## src/rtl/i2c_slave_ctrl.sv

```systemverilog
// Control FSM for a read-only I2C slave: address check, ACK/NACK timing,
// TX byte sequencing and master-ACK sampling. Drives the SDA output mode select.
module i2c_slave_ctrl #(
  parameter logic [6:0] SLAVE_ADDR = 7'b1111000
) (
  input  logic       clk,
  input  logic       rst,
  input  logic       start_found,
  input  logic       stop_found,
  input  logic       rising_edge_found,
  input  logic       falling_edge_found,
  input  logic       sda_in,
  input  logic [7:0] rx_data,
  input  logic       fifo_empty,
  output logic       rx_enable,
  output logic       tx_enable,
  output logic       load_data,
  output logic       read_enable,
  output logic [1:0] sda_mode,
  output logic       busy
);

  typedef enum logic [3:0] {
    StIdle,
    StAddr,
    StAddrChk,
    StAckWait,
    StAckDrive,
    StNackWait,
    StNackDrive,
    StLoad,
    StTx,
    StMack,
    StMackHold,
    StWaitStop
  } state_e;

  localparam logic [1:0] ModeRelease = 2'b00;
  localparam logic [1:0] ModeAck     = 2'b01;
  localparam logic [1:0] ModeNack    = 2'b10;
  localparam logic [1:0] ModeTx      = 2'b11;

  state_e     state_q;
  logic [3:0] count_q;
  logic       addr_ok;
  logic       stop_ovr;
  logic       override;

  assign addr_ok  = (rx_data[7:1] == SLAVE_ADDR) && rx_data[0] && !fifo_empty;
  assign stop_ovr = stop_found && (state_q != StIdle);
  // Any cycle where reset, START or an effective STOP fires suppresses all strobes.
  assign override = rst || start_found || stop_ovr;

  always_ff @(posedge clk) begin
    if (rst) begin
      state_q <= StIdle;
      count_q <= 4'd0;
    end else if (start_found) begin
      state_q <= StAddr;
      count_q <= 4'd0;
    end else if (stop_ovr) begin
      state_q <= StIdle;
    end else begin
      case (state_q)
        StAddr: begin
          if (rising_edge_found) begin
            count_q <= count_q + 4'd1;
            if (count_q == 4'd7) state_q <= StAddrChk;
          end
        end
        StAddrChk:   state_q <= addr_ok ? StAckWait : StNackWait;
        StAckWait:   if (falling_edge_found) state_q <= StAckDrive;
        StAckDrive:  if (falling_edge_found) state_q <= StLoad;
        StNackWait:  if (falling_edge_found) state_q <= StNackDrive;
        StNackDrive: if (falling_edge_found) state_q <= StWaitStop;
        StLoad: begin
          state_q <= StTx;
          count_q <= 4'd0;
        end
        StTx: begin
          if (falling_edge_found) begin
            if (count_q < 4'd7) count_q <= count_q + 4'd1;
            else                state_q <= StMack;
          end
        end
        StMack: begin
          if (rising_edge_found) state_q <= sda_in ? StWaitStop : StMackHold;
        end
        StMackHold: begin
          if (falling_edge_found) state_q <= fifo_empty ? StWaitStop : StLoad;
        end
        default: state_q <= state_q;
      endcase
    end
  end

  always_comb begin
    rx_enable   = 1'b0;
    tx_enable   = 1'b0;
    load_data   = 1'b0;
    read_enable = 1'b0;
    sda_mode    = ModeRelease;
    busy        = 1'b0;
    if (!rst) begin
      busy = (state_q != StIdle);
      case (state_q)
        StAckDrive:  sda_mode = ModeAck;
        StNackDrive: sda_mode = ModeNack;
        StLoad,
        StTx:        sda_mode = ModeTx;
        default:     sda_mode = ModeRelease;
      endcase
    end
    if (!override) begin
      rx_enable   = (state_q == StAddr) && rising_edge_found;
      tx_enable   = (state_q == StTx) && falling_edge_found && (count_q < 4'd7);
      load_data   = (state_q == StLoad);
      read_enable = (state_q == StLoad);
    end
  end

endmodule

```

## config.mk

```make
export PLATFORM = asap7
export DESIGN_NAME = i2c_slave_ctrl
export DESIGN_NICKNAME = d
export VERILOG_FILES = /design/src/rtl/i2c_slave_ctrl.sv
export SDC_FILE = /design/constraint.sdc
export NUM_CORES = 1
export LEC_CHECK = 0
export ABC_AREA = 1
export BUFFER_PORTS_ARGS = -buffer_cell BUFx2_ASAP7_75t_R
export CAP_MARGIN = 20
export CORE_MARGIN = 3
export CORE_UTILIZATION = 40
export CORNER = BC
export CTS_BUF_LIST = BUFx16f_ASAP7_75t_R
export DETAILED_ROUTE_END_ITERATION = 10
export HOLD_SLACK_MARGIN = 5.0
export PLACE_DENSITY = 0.72
export SLEW_MARGIN = 20
export SYNTH_ARGS = -nofsm -noshare
export SYNTH_HDL_FRONTEND = slang
export SYNTH_SLANG_ARGS = --single-unit
```

## constraint.sdc

```tcl
# times in ps, capacitances in fF
create_clock -name clk -period 535 [get_ports clk]
set_clock_uncertainty 5 [all_clocks]
set_input_delay 53.5 -clock clk [delete_from_list [all_inputs] [get_ports clk]]
set_output_delay 53.5 -clock clk [all_outputs]
set_load 0.5 [all_outputs]
```

==> results of run 1 <==
## power by group through the flow
stage / Clock [mW] / Sequential, mW / Combinational, mW
after floorplan: 0 / 0.0251 / 0.0163
after global placement: 0 / 0.0251 / 0.0208
after detailed placement: 0 / 0.0252 / 0.0210
after CTS: 0.0635 / 0.0248 / 0.0211
after global routing: 0.0648 / 0.0248 / 0.0219
final: 0.0637 / 0.0248 / 0.0209
## flip-flops by register name, summed over array words and instances (netlist names)
name	count
count_q	4
state_q	4
## area by class of cell
cell class                      count  area share
Multi-Input combinational cell     98       0.606
Sequential cell                     8       0.130
Timing Repair Buffer               22      0.0891
Tap cell                           42      0.0681
Clock buffer                        3      0.0535
Inverter                           19      0.0535
## cell families after synthesis
kind of cell,Yosys count,synth area share
AND/OR/NAND/NOR,65,0.484
AO/OA/AOI/OAI,31,0.257
buffers and inverters,20,0.0725
flip-flops,8,0.163
XOR/XNOR,2,0.0225
## Yosys cell counts (2+ instances only)
master     n
NOR2x1    15
NAND2x1   14
AOI21x1   13
INVx1     13
OAI21x1   12
AND3x1     8
DFFHQNx1   8
NAND2x2    8
AND2x2     7
NAND3x1    5
INVx2      4
NOR2x2     4
AO221x1    2
OA21x2     2
## worst reg2reg max path, stage by stage (launching register included)
cell	delay, ps
DFFHQNx1	51
INVx4	17
NAND2x2	21
NOR2x2	18
AOI21x1	14
AOI21x1	25
NOR2x2	18
OAI21x1	11
AOI21x1	11
## layer usage
| layer | routed length [um] | GRT usage |
|---|---|---|
| M4 | 47 | 0.0203 |
| M5 | 24 | 0.0177 |
| M7 | 0 | 0 |
| M6 | 0 | 0 |
| M3 | 159 | 0.0558 |
| M2 | 89 | 0.0407 |
## worst max-delay path by stage
stage / to / start / cells past startpoint / slack, ps
floorplan: rx_enable / state_q[0]$_SDFFE_PP0P_ / 7 / 320
global route: rx_enable / state_q[0]$_SDFFE_PP0P_ / 8 / 259
finish: rx_enable / state_q[0]$_SDFFE_PP0P_ / 8 / 266
global placement: rx_enable / state_q[0]$_SDFFE_PP0P_ / 8 / 299
detailed placement: rx_enable / state_q[0]$_SDFFE_PP0P_ / 8 / 295
CTS: rx_enable / state_q[0]$_SDFFE_PP0P_ / 8 / 266
## through the flow
stage               total power [mW]  std cells
floorplan                     0.0414        126
global placement              0.0459        189
detailed placement            0.0462        189
CTS                            0.109        192
global route                   0.112        192
finish                         0.109        192
==> metrics.cfg, run 1 <==
[grt]
grt_pass1_wl_um = 507
grt_pass1_vias = 1128
grt_start_max_net_pins = 8
grt_overflow = 0
track_usage = 0.0273

[pwr]
power_leakage_nw = 11.8
vdd_drop_max_v = 0.00251
intPower_uw = 82.3
power.density_mw_per_mm2 = 6080
comb_power_share = 0.191
p_sw_uw = 27.2
power.share.clock = 0.582
sw_frac_of_total = 0.248
pwr-share-seq = 0.227

[placement]
placed_area_um2 = 17.0
gp_congestion = 0.466
dp_hpwl_um = 287
io_buffers = 22
post-place-ws_ps = 295

[layout]
regArea_um2 = 2.33
post-route-cell-area_um2 = 18.0
drive_gt1_frac = 0.367
multiInputGateArea_um2 = 10.9
nFillCells = 187
fin_util = 0.534
fin_nets = 168
final_cell_mix = BUFx2 (22), NOR2x1 (15), NAND2x1 (14)
antenna_cells = 0
syn_to_final_growth_pct = 26.0
mostFrequentLayoutCell = BUFx2

[worst_setup_path]
worstPathMaxFanout = 6
r2r_cells = 8
crit_slowest_cell = DFFHQNx1
cp-start-kind = register
r2r_setup_slack_ps = 333
end_kind = output port
path_class = register to output port
r2r_start = state_q[3]$_SDFFE_PP0P_
slowest_delay_ps = 54
crit_buf_inv = 3
critPathArrivalTime_ps = 210
crit_required_ps = 477
cpLargestDelayFamily = simple AND/OR/NAND/NOR gates
timing.rr.end = state_q[1]$_SDFFE_PP0P_
crit_top_cell = NAND2x2
crit_chain = NAND2x2 > INVx2 > NAND2x2 > NAND2x2 > AND2x2 > INVx1 > NOR2x1 > BUFx2

[synth]
synth.distinct_cells = 25
ys_seq_elements = 8
synth_top_area_share = 0.163
yosys_warnings = 1
syn_inst = 126
syn_nets = 142
synth_ff_type = DFFHQNx1
synthTopCellsByArea = DFFHQNx1 (16%), AOI21x1 (11%), OAI21x1 (9.8%), NOR2x1 (9.2%), NAND2x1 (8.6%)
synth_seq_area_share = 0.163
synth.largest_area_cell = DFFHQNx1
async_reset_ff_frac = 0
netlist_area_um2 = 14.3
syn_area_per_cell_um2 = 0.113

[floorplanning]
start_util = 0.424
ios = 23
die_area_um2 = 143
core_area_um2 = 33.7
die-width_um = 12.0
fp.dieH_um = 12.0
core.rowCount = 21

[timing]
tightestPinTransition_ps = 59.6
final_max_slew_viol_count = 0
hold_ws_ps = 31.8
timing.final.crit_share = 0.502
min_period_ps = 269
fin_setup_tns_ps = 0
final-hold-violation-count = 0
setup_ws_ps = 266
slew_headroom = 0.814
setup_viol_count_final = 0
fmax_mhz = 3720
rsz0062_at_grt = no

[cts]
path_clk_slew_ps = 6
numCtsBuffers = 3
clock_latency_ps = 27
htree_levels = 1
postCtsHoldBufs = 0
clock_path_buffers = 2
cts-root-buf = BUFx16f
postCtsSetupBuffers = 0
cts_tree = built
cts_resized = 0
clock-sinks = 8

[routing]
routed_wirelength_um = 322
vias_per_cell = 5.81
drt_iter0_markers = 26
drc_errors = 0
ant_nets = 0
avgRoutedWirePerCell_um = 1.68
first_pass_iters = 2
vias = 1115

[worst_hold_path]
min_from = rst
whs_path_depth = 2
holdPathEnd = state_q[0]$_SDFFE_PP0P_
holdCritPathClass = input port to register

[run_status]
status = finished clean

[flow_run]
maxCapViolCount = 0

No activity file was read; power rests on OpenSTA's default activity.
==> run 2: changes to the inputs <==
Settings changed: ABC_AREA 1 to 0, PLACE_DENSITY 0.72 to 0.76.
Clock period 535 ps to 220 ps, I/O delays scaled along.
==> run 2 against run 1 <==
Effect of this change:
- global-route usage up 0.29 points
- non-clock buffer count up 7
- via count decreased by 5.6%
- design area down 16%
- register-to-register slack got worse by 320 ps
- combinational power rose to 8.2 times the previous value
- synthesized cell count down 17%
- critical endpoint is now read_enable
- sequential power grew to 3.0 times the previous value
- total power increased to 3.7 times the previous value
- flip-flop and latch count unchanged
- cell count shrank 14%
- first-iteration DRC count down 65%
==> metrics.cfg, run 2 <==
[synth]
synth.distinct_cells = 23
synth_xor_area_frac = 0.0142
yosys.area_share.adder = 0
synth_ff_type = DFFHQNx1
synth_top_area_share = 0.206
syn_inst = 104
ys_seq_elements = 8
yosys_warnings = 1
syn_nets = 120
synthTopCellsByArea = DFFHQNx1 (21%), AO21x1 (10%), NAND2x1 (8.5%), AND3x1 (6.2%), AO32x1 (6.2%)
synth.largest_area_cell = DFFHQNx1
synth_most_common_cell = AO21x1
syn_area_per_cell_um2 = 0.109
synthSimpleGateAreaFrac = 0.371
netlist_area_um2 = 11.3
synth_seq_area_share = 0.206
synth_comb_area_leader = simple AND/OR/NAND/NOR gates
async_reset_ff_frac = 0
synth-compound-area-share = 0.318
yosys-top-cells-count = AO21x1 (13), NAND2x1 (11), INVx1 (10)

[placement]
post-place-ws_ps = 15.8
dp_hpwl_um = 245
gp_congestion = 0.493
placed_area_um2 = 14.0
io_buffers = 22

[grt]
use_m2 = 0.0583
gr-usage-m3 = 0.0498
grt.busiest_layer = M2
grt_start_max_net_pins = 13
grt_pass1_vias = 997
grt_overflow = 0
track_usage = 0.0302
use_m4 = 0.0140
grt_pass1_wl_um = 482

[layout]
drive_gt1_frac = 0.469
final_cell_mix = BUFx2 (22), AO21x1 (13), NAND2x1 (11)
nFillCells = 142
mostFrequentLayoutCell = BUFx2
antenna_cells = 0
fin_nets = 148
post-route-cell-area_um2 = 15.1
reg_top3 = count_q x4, state_q x4
syn_to_final_growth_pct = 33.5

[worst_setup_path]
crit_chain = BUFx3 > NAND2x1 > OA21x2 > NOR2x2 > AND3x1 > BUFx2
slowest_delay_ps = 48
worstPathMaxFanout = 6
cp-start-kind = register
end_kind = output port
critPathArrivalTime_ps = 186
path_class = register to output port
crit_required_ps = 193
crit_slowest_cell = DFFHQNx2

[cts]
clock_path_buffers = 2
numCtsBuffers = 3
htree_levels = 1
cts-root-buf = BUFx16f
clock-sinks = 8
clock_latency_ps = 27
path_clk_slew_ps = 6
cts_tree = built

[run_status]
status = finished clean

[routing]
vias = 1053
ant_nets = 0
drt_iter0_markers = 9
avgRoutedWirePerCell_um = 1.87
first_pass_iters = 2
routed_wirelength_um = 310
drc_errors = 0
vias_per_cell = 6.34

[timing]
rsz0062_at_grt = no
tightestPinTransition_ps = 49.4
min_period_ps = 213
fin_setup_tns_ps = 0
slew_headroom = 0.846
setup_viol_count_final = 0
fmax_mhz = 4680
final-hold-violation-count = 0
timing.final.crit_share = 0.970
setup_ws_ps = 6.52
final_max_slew_viol_count = 0

[pwr]
vdd_drop_max_v = 0.0107
power_leakage_nw = 10.7
power.density_mw_per_mm2 = 26500

[floorplanning]
core.rowCount = 18
ios = 23
die-width_um = 11.3
core_area_um2 = 25.7
fp.dieH_um = 11.3
die_area_um2 = 128
start_util = 0.440

[worst_hold_path]
holdCritPathClass = input port to register

[flow_run]
maxCapViolCount = 0

-- run 2: critical path: cells and delay by family, from the launching register on --
kind | cells | cell delay (ps)
buf+inv | 2 | 37
compound gates | 1 | 24
flops | 1 | 48
simple gates | 3 | 47
-- run 2: cell type report --
type | count | area (um2) | area share
multi-input combinational | 80 | 8.02 | 0.531
inverter | 10 | 0.437 | 0.0290
timing repair buffer | 29 | 2.27 | 0.151
tap | 36 | 1.05 | 0.0695
sequential | 8 | 2.36 | 0.156
clock buffer | 3 | 0.962 | 0.0637
-- run 2: routing by layer --
metal / vias up / wire [um] / share of wire
M4: 17 / 42 / 0.14
M7: - / 0 / 0
M6: 0 / 0 / 0
M1: 424 / - / -
M5: 0 / 34 / 0.11
M3: 78 / 132 / 0.43
M2: 534 / 102 / 0.33
-- run 2: logic make-up (layout without fill, tap and decap cells) --
logic type / Yosys count / after routing
simple gates: 46 / 46
flops: 8 / 8
compound gates: 33 / 33
buf+inv: 16 / 42
xor+xnor: 1 / 1
-- run 2: what timing repair did --
item	in CTS	in global routing
hold endpoints to repair	0	0
pin swaps	0	0
hold buffers	0	0
gates resized for setup	2	1
setup buffers	1	0
endpoints found under the setup margin	4	4
-- run 2: final timing paths --
path                      startpoint                 endpoint  slack [ps]  cells after the start
max          state_q[1]$_SDFFE_PP0P_              read_enable           7                      6
min                      start_found  state_q[0]$_SDFFE_PP0P_           7                      2
max reg2reg  state_q[2]$_SDFFE_PP0P_  count_q[2]$_SDFFE_PP0P_          13                      7
min reg2reg  count_q[3]$_SDFFE_PP0P_  count_q[3]$_SDFFE_PP0P_          48                      2
-- run 2: report_power, final --
part           leakage, nW  switching, mW  internal (mW)  total, mW
combinational         8.30         0.0834         0.0872      0.171
clock                0.978         0.0309          0.124      0.155
sequential            1.40        0.00752         0.0670     0.0746
-- run 2: through the flow --
step                std cells   util  total power, mW  hold slack, ps
CTS                       166  0.585            0.398            6.44
global route              166  0.587            0.409            7.41
global placement          162  0.543            0.239            35.2
detailed placement        162  0.543            0.240            35.2
floorplan                 104      -            0.220            19.6
finish                    166  0.587            0.400            7.18
==> run 3: changes to the inputs <==
Settings changed: CORE_UTILIZATION 40 to 47, PLACE_DENSITY 0.76 to 0.85.
==> run 3 against run 2 <==
Effect of this change:
- maximum frequency grew 0.91%
- global-route usage is 0.12 points higher
- wire length is 1.3% higher
- critical path type unchanged
- highest routed layer unchanged
==> metrics.cfg, run 3 (synthesis gave the netlist of run 2 again) <==
[worst_hold_path]
holdCritPathClass = input port to register

[timing]
fin_setup_tns_ps = 0
final_max_slew_viol_count = 0
final-hold-violation-count = 0
min_period_ps = 212
rsz0062_at_grt = no
setup_ws_ps = 8.44
slew_headroom = 0.845
fmax_mhz = 4730
timing.final.crit_share = 0.962
setup_viol_count_final = 0
tightestPinTransition_ps = 49.4

[pwr]
power.share.clock = 0.385
intPower_uw = 282
comb_power_share = 0.430
power.density_mw_per_mm2 = 26600
p_sw_uw = 123
pwr-share-seq = 0.186
sw_frac_of_total = 0.305
power_leakage_nw = 11.1
vdd_drop_max_v = 0.0129

[routing]
wirelength_m2_um = 97
first_pass_iters = 3
avgRoutedWirePerCell_um = 1.89
drc_errors = 0
ant_nets = 0
vias = 1074
wl_m3_um = 143
routed_wirelength_um = 314
vias_per_cell = 6.47
wl_m4_um = 57
drt_iter0_markers = 18

[layout]
final_cell_mix = BUFx2 (22), AO21x1 (13), NAND2x1 (11)
reg_top3 = count_q x4, state_q x4
nFillCells = 118
drive_gt1_frac = 0.477
regArea_um2 = 2.38
fin_nets = 150
multiInputGateArea_um2 = 7.96
mostFrequentLayoutCell = BUFx2
antenna_cells = 0
post-route-cell-area_um2 = 15.2
syn_to_final_growth_pct = 34.7

[floorplanning]
die-width_um = 10.9
start_util = 0.507
die_area_um2 = 119
ios = 23
core_area_um2 = 22.3
fp.dieH_um = 10.9
core.rowCount = 17

[worst_setup_path]
crit_chain = BUFx6f > AND2x4 > AND3x1 > AND4x2 > AND2x2 > BUFx2
crit_slowest_cell = DFFHQNx2
critPathArrivalTime_ps = 185
cpLargestDelayFamily = simple AND/OR/NAND/NOR gates
worstPathMaxFanout = 5
slowest_delay_ps = 43
path_class = register to output port
crit_required_ps = 193
cp-start-kind = register
crit_buf_inv = 2
end_kind = output port

[placement]
dp_hpwl_um = 253
post-place-ws_ps = 12.0
io_buffers = 22
gp_congestion = 0.510
placed_area_um2 = 13.9

[cts]
htree_levels = 1
clock_latency_ps = 28
clock-sinks = 8
clock_path_buffers = 2
postCtsHoldBufs = 0
path_clk_slew_ps = 6
cts_tree = built
numCtsBuffers = 3
cts-root-buf = BUFx16f

[grt]
grt_start_max_net_pins = 13
track_usage = 0.0314
grt_overflow = 0
grt_pass1_wl_um = 482
grt_pass1_vias = 1058

[flow_run]
maxCapViolCount = 0

[run_status]
status = finished clean

-- run 3: path summary, 6_finish.rpt --
path                           start  slack [ps]                 endpoint  cells after the start
max          state_q[1]$_SDFFE_PP0P_           8                tx_enable                      6
min reg2reg  count_q[3]$_SDFFE_PP0P_          47  count_q[3]$_SDFFE_PP0P_                      2
min                      start_found           9  state_q[0]$_SDFFE_PP0P_                      2
max reg2reg  state_q[1]$_SDFFE_PP0P_          14  count_q[2]$_SDFFE_PP0P_                      7
-- run 3: worst register-to-register path, delay by kind of cell, from the launching register on --
family	cells	stage delay, ps
buf+inv	1	16
compound gates	2	40
simple gates	4	91
flops	1	43
-- run 3: layer usage --
metal	vias to the layer above	global-route usage	share of wire
M3	59	0.0583	0.46
M4	18	0.0274	0.18
M5	0	0.0180	0.054
M1	428	-	-
M6	0	0	0
M2	569	0.0514	0.31
M7	-	0	0
-- run 3: repair_timing --
| action | CTS | global route |
|---|---|---|
| resized for setup | 2 | 1 |
| setup endpoints to repair | 4 | 4 |
| setup buffers | 2 | 1 |
| pin swaps | 0 | 0 |
| hold endpoints to repair | 0 | 0 |
-- run 3: final cells by class --
cell class	instances	share of cell area
repair buffers	31	0.165
inverters	10	0.0287
well taps	34	0.0651
flip-flops and latches	8	0.156
clock buffers	3	0.0632
multi-input cells	80	0.522
-- run 3: per-stage QoR --
stage,hold slack [ps],cells,total power [mW],util
floorplan,19.6,104,0.220,-
global placement,35.1,160,0.238,0.624
detailed placement,35.7,160,0.240,0.624
CTS,6.92,165,0.401,0.676
global route,8.85,166,0.416,0.683
finish,9.26,166,0.405,0.683
-- run 3: power by group through the flow --
stage | sequential [mW] | combinational (mW) | clock, mW
2_1_floorplan | 0.0727 | 0.147 | 0
3_3_place_gp | 0.0769 | 0.161 | 0
5_1_grt | 0.0756 | 0.181 | 0.160
3_5_place_dp | 0.0772 | 0.163 | 0
6_report | 0.0752 | 0.174 | 0.156
4_1_cts | 0.0755 | 0.169 | 0.157
